==> src/rtl/control_sequencer_if.sv <==
// Handshake bundle between the instruction register / decoder and the control sequencer.
// The master side is the sequencer: it consumes run/instr and drives the state-code outputs.
interface control_sequencer_if #(
  parameter int OPW  = 4,
  parameter int CNTW = 16
);
  logic            run;
  logic [15:0]     instr;
  logic [7:0]      state;
  logic [OPW-1:0]  opcode;
  logic            instr_done;
  logic            halted;
  logic [CNTW-1:0] retired;

  modport master (
    input  run,
    input  instr,
    output state,
    output opcode,
    output instr_done,
    output halted,
    output retired
  );

  modport slave (
    output run,
    output instr,
    input  state,
    input  opcode,
    input  instr_done,
    input  halted,
    input  retired
  );
endinterface

==> src/rtl/control_sequencer.sv <==
// Control-path state generator: fetch, opcode latch and per-instruction execute codes for the decoder.
// All outputs come straight from flops; instr/run only influence the next state.
module control_sequencer #(
  parameter int OPW  = 4,
  parameter int CNTW = 16
) (
  input  logic                clock,
  input  logic                resetn,
  control_sequencer_if.master bus
);

  typedef enum logic [7:0] {
    S_IDLE   = 8'h00, S_FETCH  = 8'h0F, S_DECODE = 8'h01,
    S_LOAD   = 8'h02, S_MOVE   = 8'h03, S_LDPC   = 8'h04, S_BRANCH = 8'h05,
    S_SUB0   = 8'h06, S_SUB1   = 8'h07, S_SUB2   = 8'h08,
    S_ADD0   = 8'h09, S_ADD1   = 8'h0A, S_ADD2   = 8'h0B,
    S_XOR0   = 8'h0C, S_XOR1   = 8'h0D, S_XOR2   = 8'h0E,
    S_PUSH0  = 8'h13, S_PUSH1  = 8'h14, S_PUSH2  = 8'h15, S_PUSH3  = 8'h16,
    S_POP0   = 8'h17, S_POP1   = 8'h18, S_POP2   = 8'h19, S_POP3   = 8'h1A,
    S_CALL0  = 8'h1B, S_CALL1  = 8'h1C, S_CALL2  = 8'h1D, S_CALL3  = 8'h1E,
    S_CALL4  = 8'h1F, S_CALL5  = 8'h20, S_CALL6  = 8'h25,
    S_RET0   = 8'h21, S_RET1   = 8'h22, S_RET2   = 8'h23, S_RET3   = 8'h24,
    S_HALT   = 8'h3F
  } state_t;

  state_t          state_r;
  state_t          next_state_s;
  logic [OPW-1:0]  opcode_r;
  logic            done_r;
  logic            done_s;
  logic            halted_r;
  logic [CNTW-1:0] retired_r;
  logic [3:0]      op_s;
  logic            unused_instr_s;

  assign op_s           = bus.instr[15:12];
  assign unused_instr_s = ^bus.instr[11:0];

  // Final execute code of every retiring instruction.
  function automatic logic is_last(input state_t s);
    case (s)
      S_LOAD, S_MOVE, S_LDPC, S_BRANCH, S_SUB2, S_ADD2, S_XOR2,
      S_PUSH3, S_POP3, S_CALL6, S_RET3: is_last = 1'b1;
      default:                          is_last = 1'b0;
    endcase
  endfunction

  // Next-state selection; execute chains are unique so only the decode step looks at the opcode.
  always_comb begin
    next_state_s = S_IDLE;
    case (state_r)
      S_IDLE:   next_state_s = bus.run ? S_FETCH : S_IDLE;
      S_FETCH:  next_state_s = S_DECODE;
      S_DECODE: begin
        case (op_s)
          4'd0:    next_state_s = S_LOAD;
          4'd1:    next_state_s = S_MOVE;
          4'd2:    next_state_s = S_LDPC;
          4'd3:    next_state_s = S_BRANCH;
          4'd4:    next_state_s = S_SUB0;
          4'd5:    next_state_s = S_ADD0;
          4'd6:    next_state_s = S_XOR0;
          4'd7:    next_state_s = S_PUSH0;
          4'd8:    next_state_s = S_POP0;
          4'd9:    next_state_s = S_CALL0;
          4'd10:   next_state_s = S_RET0;
          4'd15:   next_state_s = S_HALT;
          default: next_state_s = S_IDLE;
        endcase
      end
      S_SUB0:   next_state_s = S_SUB1;
      S_SUB1:   next_state_s = S_SUB2;
      S_ADD0:   next_state_s = S_ADD1;
      S_ADD1:   next_state_s = S_ADD2;
      S_XOR0:   next_state_s = S_XOR1;
      S_XOR1:   next_state_s = S_XOR2;
      S_PUSH0:  next_state_s = S_PUSH1;
      S_PUSH1:  next_state_s = S_PUSH2;
      S_PUSH2:  next_state_s = S_PUSH3;
      S_POP0:   next_state_s = S_POP1;
      S_POP1:   next_state_s = S_POP2;
      S_POP2:   next_state_s = S_POP3;
      S_CALL0:  next_state_s = S_CALL1;
      S_CALL1:  next_state_s = S_CALL2;
      S_CALL2:  next_state_s = S_CALL3;
      S_CALL3:  next_state_s = S_CALL4;
      S_CALL4:  next_state_s = S_CALL5;
      S_CALL5:  next_state_s = S_CALL6;
      S_RET0:   next_state_s = S_RET1;
      S_RET1:   next_state_s = S_RET2;
      S_RET2:   next_state_s = S_RET3;
      S_HALT:   next_state_s = S_HALT;
      default:  next_state_s = S_IDLE;
    endcase
    done_s = is_last(next_state_s);
  end

  // State register plus flags derived from the next state so they line up with the state code.
  always_ff @(posedge clock or negedge resetn) begin
    if (!resetn) begin
      state_r   <= S_IDLE;
      opcode_r  <= {OPW{1'b0}};
      done_r    <= 1'b0;
      halted_r  <= 1'b0;
      retired_r <= {CNTW{1'b0}};
    end else begin
      state_r  <= next_state_s;
      done_r   <= done_s;
      halted_r <= (next_state_s == S_HALT);
      // Only the decode exit loads the opcode; the call's IR reload at 0x1D is ignored.
      if (state_r == S_DECODE) begin
        opcode_r <= OPW'(op_s);
      end else begin
        opcode_r <= opcode_r;
      end
      if (done_r) begin
        retired_r <= retired_r + CNTW'(1);
      end else begin
        retired_r <= retired_r;
      end
    end
  end

  assign bus.state      = state_r;
  assign bus.opcode     = opcode_r;
  assign bus.instr_done = done_r;
  assign bus.halted     = halted_r;
  assign bus.retired    = retired_r;

endmodule

==> src/flat_wrapper.sv <==
// flat-port wrapper written by rule: the top's interface ports become plain ports
module control_sequencer_flat 
#(
  parameter int OPW  = 4,
  parameter int CNTW = 16
)
  (clock, resetn, bus_run, bus_instr, bus_state, bus_opcode, bus_instr_done, bus_halted, bus_retired);
  control_sequencer_if #(.OPW(OPW), .CNTW(CNTW)) bus_i ();
  input  logic clock;
  input  logic resetn;
  input wire logic [$bits(bus_i.run)-1:0] bus_run;
  input wire logic [$bits(bus_i.instr)-1:0] bus_instr;
  output wire logic [$bits(bus_i.state)-1:0] bus_state;
  output wire logic [$bits(bus_i.opcode)-1:0] bus_opcode;
  output wire logic [$bits(bus_i.instr_done)-1:0] bus_instr_done;
  output wire logic [$bits(bus_i.halted)-1:0] bus_halted;
  output wire logic [$bits(bus_i.retired)-1:0] bus_retired;
  assign bus_i.run = bus_run;
  assign bus_i.instr = bus_instr;
  assign bus_state = bus_i.state;
  assign bus_opcode = bus_i.opcode;
  assign bus_instr_done = bus_i.instr_done;
  assign bus_halted = bus_i.halted;
  assign bus_retired = bus_i.retired;
  control_sequencer #(.OPW(OPW), .CNTW(CNTW)) u_core (.clock(clock), .resetn(resetn), .bus(bus_i));
endmodule
==> config.mk <==
export PLATFORM = asap7
export DESIGN_NAME = control_sequencer_flat
export DESIGN_NICKNAME = d
export VERILOG_FILES = /design/src/rtl/control_sequencer_if.sv /design/src/rtl/control_sequencer.sv /design/src/flat_wrapper.sv
export SDC_FILE = /design/constraint.sdc
export NUM_CORES = 1
export LEC_CHECK = 0
export ABC_AREA = 1
export BUFFER_PORTS_ARGS = -buffer_cell BUFx3_ASAP7_75t_R
export CAP_MARGIN = 20
export CORE_ASPECT_RATIO = 0.75
export CORE_UTILIZATION = 39
export CORNER = TC
export CTS_BUF_LIST = BUFx16f_ASAP7_75t_R
export DETAILED_ROUTE_END_ITERATION = 12
export GPL_TIMING_DRIVEN = 0
export PLACE_DENSITY = 0.73
export SYNTH_ARGS = -nofsm -noshare
export SYNTH_HDL_FRONTEND = slang
export SYNTH_SLANG_ARGS = --single-unit
==> constraint.sdc <==
# times in ps, capacitances in fF
create_clock -name clock -period 380 [get_ports clock]
set_clock_uncertainty 5 [all_clocks]
set_input_delay 57 -clock clock [delete_from_list [all_inputs] [get_ports clock]]
set_output_delay 57 -clock clock [all_outputs]
set_load 1 [all_outputs]
; ---- After elaboration in Yosys (flattened, before gate mapping)
; Memory sizes are Yosys's and may differ from the RTL's.
; Index checks and enable logic that the tools add are counted.
[op_classes]
add_sub_neg = 1
n_eq_ne = 36
reduce_logical = 2
muxes = 3
[ops]
columns = operator, count
row1 = $pmux W8 S25, 1
row2 = $eq A8 B5 Y1 const B, 13
row3 = $eq A8 B4 Y1 const B, 8
row4 = $eq A8 B6 Y1 const B, 8
row5 = $eq A8 B3 Y1 const B, 4
row6 = $add A16 B1 Y16 const B, 1
row7 = $eq A8 B2 Y1 const B, 2
row8 = $reduce_or A11 Y1, 1
row9 = $eq A8 B1 Y1 const B, 1
row10 = $logic_not A8 Y1, 1
row11 = $mux W4, 1
row12 = $mux W1, 1
[totals]
mem_count = 1
ff_bits = 30
word_cells = 48
out_inout_bits = 30
rom_bits = 96
[mem_list]
columns = memory, depth, width, read_ports, rd_ports_with_merged_regs, write_ports, line
row1 = (no name shown), 16, 6, 1, 0, 0, control_sequencer.sv:55  ; case (op_s)

; ---- Depth between registers and ports, before layout
; Gate-level depths: netlist of run 1.
[depth]
word_depth = 5
ltp_mapped = 11
mapped_depth_nobuf = 10

; ---- Worst setup path after synthesis of run 1
; No wires, ideal clock.
[synth_timing]
kind = register -> register
from = reg u_core.retired_r[0], in the netlist u_core.bus.retired[0]
to = reg u_core.retired_r[11], in the netlist u_core.bus.retired[11]
slack_ps = 96.1
required_time_ps = 356.1
setup_ps = 18.9
n_path_buf = 0
period_less_slack_ps = 283.9
t_arrival_ps = 260.0
path_stages_with_launch = 9
path_cell_list = DFFASRHQNx1 > NOR2x1 > NAND3x1 > NOR2x1 > NAND3x1 > NOR2x2 > NAND2x2 > NOR2x1 > XOR2x2
[synth_via]
elab_chain_len = 1
[synth_lines]
columns = item, line
row1 = from (decl), control_sequencer.sv:32  ; logic [CNTW-1:0] retired_r;
row2 = from (signal assigned), control_sequencer.sv:105  ; retired_r <= {CNTW{1'b0}};
row3 = from (signal assigned), control_sequencer.sv:117  ; retired_r <= retired_r + CNTW'(1);
row4 = from (signal assigned), control_sequencer.sv:119  ; retired_r <= retired_r;
row5 = $add A16 B1 Y16, control_sequencer.sv:117
; No other way between the ends.
; A chain may end at the register's enable or synchronous reset.

; ---- Worst setup path in the final report of run 1
; Same ends and word-level chain as after synthesis.

==> results of run 1 <==
-- per-layer routing --
layer	up-vias	track usage
M7	-	0
M2	1235	0.140
M5	0	0.00720
M1	902	-
M3	94	0.107
M4	21	0.0183
M6	0	0
-- report_power, final --
part | leakage (nW) | internal [W] | total [W] | switching (W)
registers | 4.36 | 0.000103 | 0.000120 | 0.0000169
logic | 26.6 | 0.000131 | 0.000318 | 0.000187
clock network | 1.61 | 0.0000559 | 0.0000874 | 0.0000315
-- per-stage QoR --
| stage | cells | total power, W | instance area, sq um |
|---|---|---|---|
| floorplan | 296 | 0.000382 | 35.9 |
| global placement | 385 | 0.000439 | 40.3 |
| detailed placement | 385 | 0.000441 | 40.3 |
| CTS | 389 | 0.000530 | 41.3 |
| global route | 389 | 0.000547 | 41.3 |
| finish | 389 | 0.000525 | 41.3 |
-- Yosys cell counts --
cell type,instances
NOR2x1,40
INVx1,39
NAND2x1,38
DFFASRHQNx1,28
NAND3x1,20
NAND2x2,11
AOI21x1,10
OAI21x1,10
XOR2x2,8
AND2x2,7
AO21x1,6
NOR2x2,6
INVx2,5
NOR3x1,5
BUFx2,4
BUFx6f,4
AND3x1,3
OA21x2,3
BUFx3,2
INVx3,2
INVx4,2
AND2x4,1
AND4x1,1
AO32x1,1
AOI211x1,1
AOI22x1,1
BUFx12f,1
BUFx4f,1
INVx8,1
NOR3x2,1
OR2x2,1
OR3x1,1
OR3x2,1
TIEHIx1,1
TIELOx1,1
XOR2x1,1
-- logic make-up (layout without fill, tap and decap cells) --
group           count (synthesis)  count (layout)  share of synthesized area
simple gates                  136             136                      0.433
buf+inv                        61              96                      0.112
other cells                     2              30                    0.00252
flops                          28              28                      0.306
compound gates                 32              32                      0.104
xor+xnor                        9               9                     0.0421
-- registers in the layout, summed over array words and instances, names as in the netlist --
name	flops
u_core.bus.retired	16
u_core.bus.instr_done	1
u_core.bus.state	6
u_core.bus.opcode	4
u_core.bus.halted	1
-- layout by cell type (no fill, tap or decap), drive strengths merged --
| master | netlist | routed |
|---|---|---|
| AO21 | 6 | 6 |
| TIELO | 1 | 2 |
| INV | 49 | 50 |
| DFFASRHQN | 28 | 28 |
| NOR3 | 6 | 6 |
| NAND3 | 20 | 20 |
| NAND2 | 49 | 49 |
| AOI22 | 1 | 1 |
| AND4 | 1 | 1 |
| AND3 | 3 | 3 |
| AND2 | 8 | 8 |
| OAI21 | 10 | 10 |
| NOR2 | 46 | 46 |
| OR3 | 2 | 2 |
| AOI211 | 1 | 1 |
| BUF | 12 | 46 |
| AO32 | 1 | 1 |
| AOI21 | 10 | 10 |
| XOR2 | 9 | 9 |
| OA21 | 3 | 3 |
| TIEHI | 1 | 28 |
| OR2 | 1 | 1 |
-- worst max-delay path, stage by stage, from the launching register on --
cell and delay, ps:
DFFASRHQNx1 72, NOR2x1 23, NAND3x1 29, NOR2x1 23
NAND3x1 30, NOR2x2 23, NAND2x2 21, NOR2x1 21
XOR2x2 36
-- cell type report --
type | count | area [sq um] | share of cell area
Multi-Input combinational cell | 177 | 20.1 | 0.486
Sequential cell | 28 | 10.6 | 0.257
Timing Repair Buffer | 31 | 2.71 | 0.0656
Inverter | 49 | 2.46 | 0.0596
Tap cell | 58 | 1.69 | 0.0409
Buffer | 12 | 1.43 | 0.0346
Tie cell | 30 | 1.31 | 0.0318
Clock buffer | 3 | 0.962 | 0.0233
Clock inverter | 1 | 0.0729 | 0.00176
-- how the worst min path moves through the flow --
stage | startpoint | end | cells after the start
after floorplan | resetn | u_core.bus.halted | 0
after global placement | u_core.bus.opcode[3] | u_core.bus.opcode[3] | 1
after detailed placement | u_core.bus.opcode[0] | u_core.bus.opcode[0] | 1
after CTS | resetn | u_core.bus.retired[12] | 1
after global routing | resetn | u_core.bus.retired[12] | 1
final | resetn | u_core.bus.retired[13] | 1
==> run_summary.xml, run 1 <==
<?xml version="1.0" encoding="UTF-8"?>
<metrics>
  <group name="floorplan">
    <metric name="ios" unit="">49</metric>
    <metric name="die_h" unit="um">10.2</metric>
    <metric name="placeableCoreArea" unit="sq um">85.0</metric>
    <metric name="floorplan.rows" unit="">29</metric>
    <metric name="starting_density_of_the_core" unit="">0.408</metric>
    <metric name="width_of_the_chip" unit="um">12.9</metric>
    <metric name="design.die.area" unit="sq um">131</metric>
  </group>
  <group name="logic_synthesis">
    <metric name="ys_top_cells_by_area" unit="">DFFASRHQNx1 31%, NOR2x1 10%, NAND2x1 9.6%</metric>
    <metric name="synth_top_cell_area_share" unit="">0.306</metric>
    <metric name="synth.largest_area_cell" unit="">DFFASRHQNx1</metric>
    <metric name="netlist-cell-type-count" unit="">36</metric>
    <metric name="ys.warnings.count" unit="">1</metric>
    <metric name="postSynthCellCount" unit="">268</metric>
    <metric name="avgSynthCellArea" unit="sq um">0.129</metric>
    <metric name="yosysSeqAreaShare" unit="">0.306</metric>
    <metric name="synth_seq_cells" unit="">28</metric>
    <metric name="post_synth_instance_area" unit="sq um">34.7</metric>
  </group>
  <group name="pwr">
    <metric name="power.ir.vdd_worst" unit="mV">3.32</metric>
    <metric name="power.density" unit="mW/mm^2">12700</metric>
    <metric name="power.static_leakage" unit="nW">32.5</metric>
  </group>
  <group name="outcome">
    <metric name="result_of_the_run" unit="">completed</metric>
  </group>
  <group name="global_routing">
    <metric name="grt_pass1_vias" unit="">2115</metric>
    <metric name="largest_net_degree_at_the_start_of_global_routing" unit="">29</metric>
    <metric name="grt_pass1_wl" unit="um">963</metric>
    <metric name="grt_overflow_total" unit="">0</metric>
    <metric name="global_route.usage.total" unit="">0.0562</metric>
  </group>
  <group name="clock_tree">
    <metric name="cts_inserted_buffers" unit="">3</metric>
    <metric name="tritoncts_num_sinks" unit="">28</metric>
    <metric name="hold_buffers" unit="">0</metric>
    <metric name="cts_setup_buffers" unit="">0</metric>
    <metric name="cts.repair.resized" unit="">0</metric>
    <metric name="clk_latency" unit="ps">38</metric>
    <metric name="cts.path.max_buffers" unit="">2</metric>
    <metric name="cts-root-buf" unit="">BUFx16f</metric>
    <metric name="cts_tree" unit="">built</metric>
    <metric name="clock_tree.htree_level_count" unit="">1</metric>
    <metric name="clkTransAtPathRegs" unit="ps">12</metric>
  </group>
  <group name="worst_setup_path">
    <metric name="critical_path.reg2reg.endpoint" unit="">u_core.bus.retired[11]</metric>
    <metric name="worstReg2RegStart" unit="">u_core.bus.retired[0]</metric>
    <metric name="setup.worst_path.start" unit="">u_core.bus.retired[0]</metric>
    <metric name="end_kind" unit="">register</metric>
    <metric name="path_max_fanout" unit="">4</metric>
    <metric name="worst-endpoint-arrival" unit="ps">317</metric>
    <metric name="r2r_cells" unit="">8</metric>
    <metric name="worstSetupStartpointType" unit="">register</metric>
    <metric name="critical_path.endpoint" unit="">u_core.bus.retired[11]</metric>
    <metric name="regToRegSetupSlack" unit="ps">78</metric>
    <metric name="critical_path_required" unit="ps">395</metric>
    <metric name="timing.setup.critical_path_class" unit="">reg -&gt; reg</metric>
  </group>
  <group name="sta">
    <metric name="fin_setup_tns" unit="ps">0</metric>
    <metric name="final.period_utilization" unit="">0.794</metric>
    <metric name="max_slew.worst_pin.slew" unit="ps">91.9</metric>
    <metric name="fmax" unit="MHz">3310</metric>
    <metric name="rsz0062_at_grt" unit="">no</metric>
    <metric name="finalHoldWorstSlack" unit="ps">21.8</metric>
    <metric name="finalSetupViolCount" unit="">0</metric>
    <metric name="hold_viol" unit="">0</metric>
    <metric name="final_period_minus_worst_setup_slack" unit="ps">302</metric>
    <metric name="maxSlewViolCount" unit="">0</metric>
    <metric name="slew_headroom" unit="">0.713</metric>
    <metric name="fin_ws" unit="ps">78.2</metric>
  </group>
  <group name="drt">
    <metric name="vias" unit="">2252</metric>
    <metric name="detailedRoute.firstPassIterationCount" unit="">2</metric>
    <metric name="detail_route.drc_violations" unit="">0</metric>
    <metric name="dr_wl_m3" unit="um">263</metric>
    <metric name="drt-wirelength-per-cell" unit="um">1.47</metric>
    <metric name="m4_length" unit="um">36</metric>
    <metric name="m2_routed_length" unit="um">261</metric>
    <metric name="route.detailed.vias_per_inst" unit="">5.79</metric>
    <metric name="top_layer_used" unit="">M5</metric>
    <metric name="postRouteAntennaNets" unit="">0</metric>
    <metric name="wirelength" unit="um">573</metric>
    <metric name="first_iter_violations" unit="">29</metric>
  </group>
  <group name="placement">
    <metric name="gp_congestion" unit="">0.538</metric>
    <metric name="dp_hpwl" unit="um">488</metric>
    <metric name="port_buffers" unit="">31</metric>
    <metric name="dpl_worst_slack" unit="ps">73.8</metric>
  </group>
  <group name="layout">
    <metric name="proportion_of_layout_cells_with_a_drive_suffix_above_1" unit="">0.290</metric>
    <metric name="final_layout_net_count" unit="">351</metric>
    <metric name="layout.core_utilization" unit="">0.486</metric>
    <metric name="final.fill_count" unit="">465</metric>
    <metric name="area_overhead_of_the_layout_relative_to_synthesis" unit="%">19.2</metric>
    <metric name="number_of_antenna_diodes" unit="">0</metric>
  </group>
  <group name="min_path">
    <metric name="hold_path.class" unit="">in -&gt; async</metric>
  </group>
  <group name="flow_run">
    <metric name="max_cap_violations" unit="">0</metric>
  </group>
</metrics>
(Power assumes the default switching activity.)
==> run 2, diff against run 1 <==
==> constraint.sdc (replaced) <==
# times in ps, capacitances in fF
create_clock -name clock -period 283 [get_ports clock]
set_clock_uncertainty 5 [all_clocks]
set_input_delay 42.45 -clock clock [delete_from_list [all_inputs] [get_ports clock]]
set_output_delay 42.45 -clock clock [all_outputs]
set_load 1 [all_outputs]
==> run_summary.xml, run 2 (synthesis gave the netlist of run 1 again) <==
<?xml version="1.0" encoding="UTF-8"?>
<metrics>
  <group name="worst_setup_path">
    <metric name="timing.setup.critical_path_class" unit="">reg -&gt; reg</metric>
    <metric name="worstPathCellList" unit="">BUFx12 &gt; NOR2x2 &gt; NAND3x1 &gt; INVx1 &gt; NOR3x1 &gt; NAND2x1 &gt; NOR2x1 &gt; XOR2x1 &gt; OAI21x1</metric>
    <metric name="timing.critical_path.max_delay_family" unit="">simple AND/OR/NAND/NOR gates</metric>
    <metric name="worstSetupStartpointType" unit="">register</metric>
    <metric name="end_kind" unit="">register</metric>
    <metric name="path_max_fanout" unit="">6</metric>
    <metric name="delay_contributed_by_the_slowest_stage_of_the_critical_path" unit="ps">59</metric>
    <metric name="worst-endpoint-arrival" unit="ps">296</metric>
    <metric name="critical_path_required" unit="ps">298</metric>
    <metric name="worst_path_max_delay_cell" unit="">DFFASRHQNx1</metric>
    <metric name="critPathBufInv" unit="">2</metric>
  </group>
  <group name="drt">
    <metric name="vias" unit="">2295</metric>
    <metric name="detail_route.drc_violations" unit="">0</metric>
    <metric name="postRouteAntennaNets" unit="">0</metric>
    <metric name="drt-wirelength-per-cell" unit="um">1.43</metric>
    <metric name="detailedRoute.firstPassIterationCount" unit="">2</metric>
    <metric name="m4_length" unit="um">46</metric>
    <metric name="wirelength" unit="um">586</metric>
    <metric name="m2_routed_length" unit="um">255</metric>
    <metric name="dr_wl_m3" unit="um">269</metric>
    <metric name="route.detailed.vias_per_inst" unit="">5.60</metric>
    <metric name="first_iter_violations" unit="">32</metric>
  </group>
  <group name="clock_tree">
    <metric name="tritoncts_num_sinks" unit="">28</metric>
    <metric name="cts-root-buf" unit="">BUFx16f</metric>
    <metric name="cts_tree" unit="">built</metric>
    <metric name="clkTransAtPathRegs" unit="ps">13</metric>
    <metric name="hold_buffers" unit="">0</metric>
    <metric name="clock_tree.htree_level_count" unit="">1</metric>
    <metric name="clk_latency" unit="ps">38</metric>
    <metric name="cts.path.max_buffers" unit="">2</metric>
    <metric name="cts_inserted_buffers" unit="">3</metric>
  </group>
  <group name="flow_run">
    <metric name="max_cap_violations" unit="">0</metric>
  </group>
  <group name="floorplan">
    <metric name="ios" unit="">49</metric>
    <metric name="die_h" unit="um">10.2</metric>
    <metric name="design.die.area" unit="sq um">131</metric>
    <metric name="placeableCoreArea" unit="sq um">85.0</metric>
    <metric name="width_of_the_chip" unit="um">12.9</metric>
    <metric name="starting_density_of_the_core" unit="">0.408</metric>
    <metric name="floorplan.rows" unit="">29</metric>
  </group>
  <group name="outcome">
    <metric name="result_of_the_run" unit="">completed</metric>
  </group>
  <group name="pwr">
    <metric name="power.density" unit="mW/mm^2">17600</metric>
    <metric name="power.ir.vdd_worst" unit="mV">5.95</metric>
    <metric name="power.static_leakage" unit="nW">36.3</metric>
  </group>
  <group name="sta">
    <metric name="finalHoldWorstSlack" unit="ps">8.04</metric>
    <metric name="slew_headroom" unit="">0.718</metric>
    <metric name="fmax" unit="MHz">3560</metric>
    <metric name="final_period_minus_worst_setup_slack" unit="ps">281</metric>
    <metric name="maxSlewViolCount" unit="">0</metric>
    <metric name="rsz0062_at_grt" unit="">yes</metric>
    <metric name="hold_viol" unit="">0</metric>
    <metric name="max_slew.worst_pin.slew" unit="ps">90.2</metric>
    <metric name="final.period_utilization" unit="">0.994</metric>
    <metric name="finalSetupViolCount" unit="">0</metric>
  </group>
  <group name="layout">
    <metric name="proportion_of_layout_cells_with_a_drive_suffix_above_1" unit="">0.341</metric>
    <metric name="number_of_antenna_diodes" unit="">0</metric>
    <metric name="largest_register_ffs" unit="">16</metric>
    <metric name="final.fill_count" unit="">438</metric>
    <metric name="final_cell_mix" unit="">51 x BUFx3, 39 x NOR2x1, 38 x INVx1</metric>
    <metric name="mostFrequentLayoutCell" unit="">BUFx3</metric>
    <metric name="final_layout_net_count" unit="">372</metric>
    <metric name="layout.core_utilization" unit="">0.511</metric>
    <metric name="area_overhead_of_the_layout_relative_to_synthesis" unit="%">25.4</metric>
  </group>
  <group name="placement">
    <metric name="dp_hpwl" unit="um">472</metric>
    <metric name="port_buffers" unit="">31</metric>
    <metric name="gp_congestion" unit="">0.545</metric>
  </group>
  <group name="global_routing">
    <metric name="global_route.usage.total" unit="">0.0569</metric>
    <metric name="largest_net_degree_at_the_start_of_global_routing" unit="">29</metric>
    <metric name="grt_pass1_wl" unit="um">980</metric>
    <metric name="grt_pass1_vias" unit="">2152</metric>
    <metric name="grt_overflow_total" unit="">0</metric>
  </group>
  <group name="min_path">
    <metric name="hold_path.class" unit="">in -&gt; async</metric>
  </group>
</metrics>
[run 2: changes by cell type in the layout (fill, tap and decap cells not counted), sizes merged]
cell | before | now
BUF | 46 | 67
[run 2: final cells by class]
| class | instances | area, sq um | share of cell area |
|---|---|---|---|
| Sequential cell | 28 | 10.6 | 0.244 |
| Inverter | 49 | 2.48 | 0.0570 |
| Buffer | 12 | 1.43 | 0.0329 |
| Clock inverter | 1 | 0.0729 | 0.00168 |
| Tap cell | 58 | 1.69 | 0.0389 |
| Clock buffer | 3 | 0.962 | 0.0221 |
| Tie cell | 30 | 1.31 | 0.0302 |
| Multi-Input combinational cell | 177 | 20.2 | 0.464 |
| Timing Repair Buffer | 52 | 4.72 | 0.109 |
[run 2: worst register-to-register path: stages (launching register included)]
cell,delay (ps)
DFFASRHQNx1,59
BUFx12,34
NOR2x2,24
NAND3x1,25
INVx1,19
NOR3x1,19
NAND2x1,18
NOR2x1,19
XOR2x1,28
OAI21x1,13
[run 2: timing repair]
action	CTS	global route
resized for setup	2	3
setup buffers	7	14
pin swaps	6	17
setup endpoints to repair	7	7
[run 2: per-layer routing]
layer | GRT usage | up-vias | share of wire
M7 | 0 | - | 0
M6 | 0 | 0 | 0
M4 | 0.0193 | 21 | 0.078
M3 | 0.108 | 106 | 0.46
M2 | 0.142 | 1224 | 0.44
M5 | 0.00753 | 0 | 0.026
M1 | - | 944 | -
[run 2: final timing paths]
kind | start | endpoint | slack (ps) | cells after the start
max | u_core.bus.state[0] | u_core.bus.instr_done | 2 | 9
min | resetn | u_core.bus.retired[12] | 8 | 1
max reg2reg | u_core.bus.state[0] | u_core.bus.instr_done | 2 | 9
min reg2reg | u_core.bus.opcode[3] | u_core.bus.opcode[3] | 51 | 1
max in group asynchronous | resetn | u_core.bus.state[0] | 241 | 1
min in group clock | bus_instr[15] | u_core.bus.opcode[3] | 31 | 3
[run 2: power breakdown]
part           internal [W]  switching [W]  leakage [nW]
logic              0.000223       0.000269          30.3
registers          0.000139      0.0000190          4.36
clock network     0.0000751      0.0000424          1.61
[run 2: per-stage QoR]
step / instance area (sq um) / setup WS (ps) / TNS (ps) / cells / power (W)
CTS: 42.0 / -0.395 / -0.395 / 396 / 0.000734
floorplan: 35.9 / -0.879 / -0.879 / 296 / 0.000512
global route: 43.5 / -7.57 / -25.7 / 410 / 0.000798
detailed placement: 40.3 / -18.8 / -81.9 / 385 / 0.000593
finish: 43.5 / 1.82 / 0 / 410 / 0.000767
global placement: 40.3 / -16.2 / -62.2 / 385 / 0.000590
==> run 3, diff against run 2 <==
--- a/config.mk
+++ b/config.mk
@@ -11,7 +11,6 @@
 export CORE_ASPECT_RATIO = 0.75
 export CORE_UTILIZATION = 39
 export CORNER = TC
-export CTS_BUF_LIST = BUFx16f_ASAP7_75t_R
 export DETAILED_ROUTE_END_ITERATION = 12
 export GPL_TIMING_DRIVEN = 0
 export PLACE_DENSITY = 0.73
==> constraint.sdc (replaced) <==
# times in ps, capacitances in fF
create_clock -name clock -period 330 [get_ports clock]
set_clock_uncertainty 5 [all_clocks]
set_input_delay 49.5 -clock clock [delete_from_list [all_inputs] [get_ports clock]]
set_output_delay 49.5 -clock clock [all_outputs]
set_load 1 [all_outputs]
==> run_summary.xml, run 3 (synthesis gave the netlist of run 1 again) <==
<?xml version="1.0" encoding="UTF-8"?>
<metrics>
  <group name="drt">
    <metric name="vias" unit="">2230</metric>
    <metric name="detail_route.drc_violations" unit="">0</metric>
    <metric name="drt-wirelength-per-cell" unit="um">1.47</metric>
    <metric name="postRouteAntennaNets" unit="">0</metric>
    <metric name="route.detailed.vias_per_inst" unit="">5.72</metric>
    <metric name="first_iter_violations" unit="">21</metric>
    <metric name="detailedRoute.firstPassIterationCount" unit="">3</metric>
    <metric name="wirelength" unit="um">572</metric>
  </group>
  <group name="sta">
    <metric name="rsz0062_at_grt" unit="">no</metric>
    <metric name="slew_headroom" unit="">0.717</metric>
    <metric name="final.period_utilization" unit="">0.919</metric>
    <metric name="fmax" unit="MHz">3300</metric>
    <metric name="fin_setup_tns" unit="ps">0</metric>
    <metric name="hold_viol" unit="">0</metric>
    <metric name="maxSlewViolCount" unit="">0</metric>
    <metric name="final_period_minus_worst_setup_slack" unit="ps">303</metric>
    <metric name="finalSetupViolCount" unit="">0</metric>
    <metric name="max_slew.worst_pin.slew" unit="ps">90.6</metric>
  </group>
  <group name="pwr">
    <metric name="power.density" unit="mW/mm^2">13500</metric>
    <metric name="power.static_leakage" unit="nW">31.4</metric>
    <metric name="power.ir.vdd_worst" unit="mV">3.73</metric>
  </group>
  <group name="global_routing">
    <metric name="grtUsagem3" unit="">0.107</metric>
    <metric name="grt_overflow_total" unit="">0</metric>
    <metric name="grt.m4_usage" unit="">0.0183</metric>
    <metric name="global_route.usage.total" unit="">0.0562</metric>
    <metric name="grt_pass1_vias" unit="">2120</metric>
    <metric name="groute.layer.m2.usage" unit="">0.140</metric>
    <metric name="globalRoute.busiestLayer" unit="">M2</metric>
    <metric name="largest_net_degree_at_the_start_of_global_routing" unit="">29</metric>
    <metric name="grt_pass1_wl" unit="um">963</metric>
  </group>
  <group name="worst_setup_path">
    <metric name="path_max_fanout" unit="">4</metric>
    <metric name="timing.setup.critical_path_class" unit="">reg -&gt; reg</metric>
    <metric name="worst-endpoint-arrival" unit="ps">339</metric>
    <metric name="end_kind" unit="">register</metric>
    <metric name="critical_path_required" unit="ps">366</metric>
    <metric name="worstReg2RegStart" unit="">u_core.bus.retired[0]</metric>
    <metric name="timing.critical_path.max_delay_family" unit="">simple AND/OR/NAND/NOR gates</metric>
    <metric name="critPathBufInv" unit="">0</metric>
    <metric name="delay_contributed_by_the_slowest_stage_of_the_critical_path" unit="ps">77</metric>
    <metric name="path_common_cell" unit="">NOR2x1</metric>
    <metric name="worstPathCellList" unit="">NOR2x1 &gt; NAND3x1 &gt; NOR2x1 &gt; NAND3x1 &gt; NOR2x2 &gt; NAND2x2 &gt; NOR2x1 &gt; XOR2x2</metric>
    <metric name="worst_path_max_delay_cell" unit="">DFFASRHQNx1</metric>
    <metric name="worstSetupStartpointType" unit="">register</metric>
    <metric name="setup.worst_path.start" unit="">u_core.bus.retired[0]</metric>
  </group>
  <group name="clock_tree">
    <metric name="cts.path.max_buffers" unit="">2</metric>
    <metric name="cts_inserted_buffers" unit="">3</metric>
    <metric name="clock_tree.htree_level_count" unit="">1</metric>
    <metric name="cts_tree" unit="">built</metric>
    <metric name="cts-root-buf" unit="">BUFx4</metric>
    <metric name="tritoncts_num_sinks" unit="">28</metric>
    <metric name="cts.repair.resized" unit="">0</metric>
    <metric name="clk_latency" unit="ps">55</metric>
    <metric name="clkTransAtPathRegs" unit="ps">31</metric>
  </group>
  <group name="placement">
    <metric name="dp_hpwl" unit="um">488</metric>
    <metric name="gp_congestion" unit="">0.538</metric>
    <metric name="port_buffers" unit="">31</metric>
    <metric name="post_dp_cell_area" unit="sq um">40.3</metric>
  </group>
  <group name="floorplan">
    <metric name="width_of_the_chip" unit="um">12.9</metric>
    <metric name="placeableCoreArea" unit="sq um">85.0</metric>
    <metric name="floorplan.rows" unit="">29</metric>
    <metric name="ios" unit="">49</metric>
    <metric name="starting_density_of_the_core" unit="">0.408</metric>
    <metric name="die_h" unit="um">10.2</metric>
    <metric name="design.die.area" unit="sq um">131</metric>
  </group>
  <group name="layout">
    <metric name="final_layout_net_count" unit="">352</metric>
    <metric name="area_overhead_of_the_layout_relative_to_synthesis" unit="%">17.5</metric>
    <metric name="post-route-cell-area" unit="sq um">40.7</metric>
    <metric name="layout.core_utilization" unit="">0.479</metric>
    <metric name="number_of_antenna_diodes" unit="">0</metric>
    <metric name="largest_register_ffs" unit="">16</metric>
    <metric name="final_cell_mix" unit="">40 x NOR2x1, 39 x INVx1, 38 x NAND2x1</metric>
    <metric name="final.fill_count" unit="">468</metric>
    <metric name="mostFrequentLayoutCell" unit="">NOR2x1</metric>
    <metric name="proportion_of_layout_cells_with_a_drive_suffix_above_1" unit="">0.292</metric>
    <metric name="multi_input_comb_area" unit="sq um">20.1</metric>
    <metric name="seqCellArea" unit="sq um">10.6</metric>
  </group>
  <group name="flow_run">
    <metric name="max_cap_violations" unit="">0</metric>
  </group>
  <group name="outcome">
    <metric name="result_of_the_run" unit="">completed</metric>
  </group>
  <group name="min_path">
    <metric name="hold_path.class" unit="">in -&gt; async</metric>
  </group>
</metrics>
[run 3: cell count changes in the layout (fill, tap and decap cells not counted), moves of 3 or more]
| cell | previous run | this run |
|---|---|---|
| BUFx16f | 3 | 0 |
| BUFx4 | 0 | 3 |
| BUFx3 | 51 | 33 |
| BUFx6f | 8 | 4 |
[run 3: metrics by stage]
step / cells / total power, W / hold slack, ps / setup WS [ps]
2_1_floorplan: 296 / 0.000439 / 23.3 / 46.1
3_3_place_gp: 385 / 0.000506 / 52.1 / 33.2
3_5_place_dp: 385 / 0.000508 / 52.3 / 23.8
4_1_cts: 390 / 0.000557 / 8.76 / 25.5
5_1_grt: 390 / 0.000577 / 8.39 / 15.5
6_report: 390 / 0.000552 / 4.87 / 26.7
[run 3: repair_timing]
action | 4_1_cts | 5_1_grt
hold buffers | 1 | 0
hold endpoints to repair | 28 | 0
setup buffers | 0 | 0
[run 3: area by class of cell]
| class | instances | area share |
|---|---|---|
| buffer | 12 | 0.0351 |
| clock buffer | 3 | 0.00752 |
| clock inverter | 1 | 0.00179 |
| inverter | 49 | 0.0605 |
| multi-input combinational | 177 | 0.492 |
| sequential | 28 | 0.261 |
| tap | 58 | 0.0415 |
| tie | 30 | 0.0322 |
| timing repair buffer | 32 | 0.0684 |
[run 3: routing by layer]
layer | vias up | part of all wire | wire length, um
M7 | - | 0 | 0
M6 | 0 | 0 | 0
M3 | 86 | 0.46 | 265
M1 | 904 | - | -
M4 | 23 | 0.059 | 34
M2 | 1217 | 0.45 | 259
M5 | 0 | 0.021 | 12
[run 3: worst paths after layout]
check                                    endpoint  slack [ps]  depth (start not counted)
min reg2reg                  u_core.bus.opcode[0]          50                          1
max                        u_core.bus.retired[11]          27                          8
min in group clock           u_core.bus.opcode[3]          15                          3
max in group asynchronous     u_core.bus.state[0]         285                          2
min                        u_core.bus.retired[15]           5                          2
max reg2reg                u_core.bus.retired[11]          27                          8
[run 3: worst register-to-register path, stage delays in order, from the launching register on]
cell and delay, ps:
DFFASRHQNx1 77, NOR2x1 23, NAND3x1 29, NOR2x1 24
NAND3x1 30, NOR2x2 23, NAND2x2 22, NOR2x1 21
XOR2x2 36
[run 3: power by group]
group	switching, W	total (W)	internal (W)
combinational	0.000215	0.000366	0.000151
clock	0.0000310	0.0000489	0.0000179
sequential	0.0000194	0.000137	0.000118
total	0.000266	0.000552	0.000286
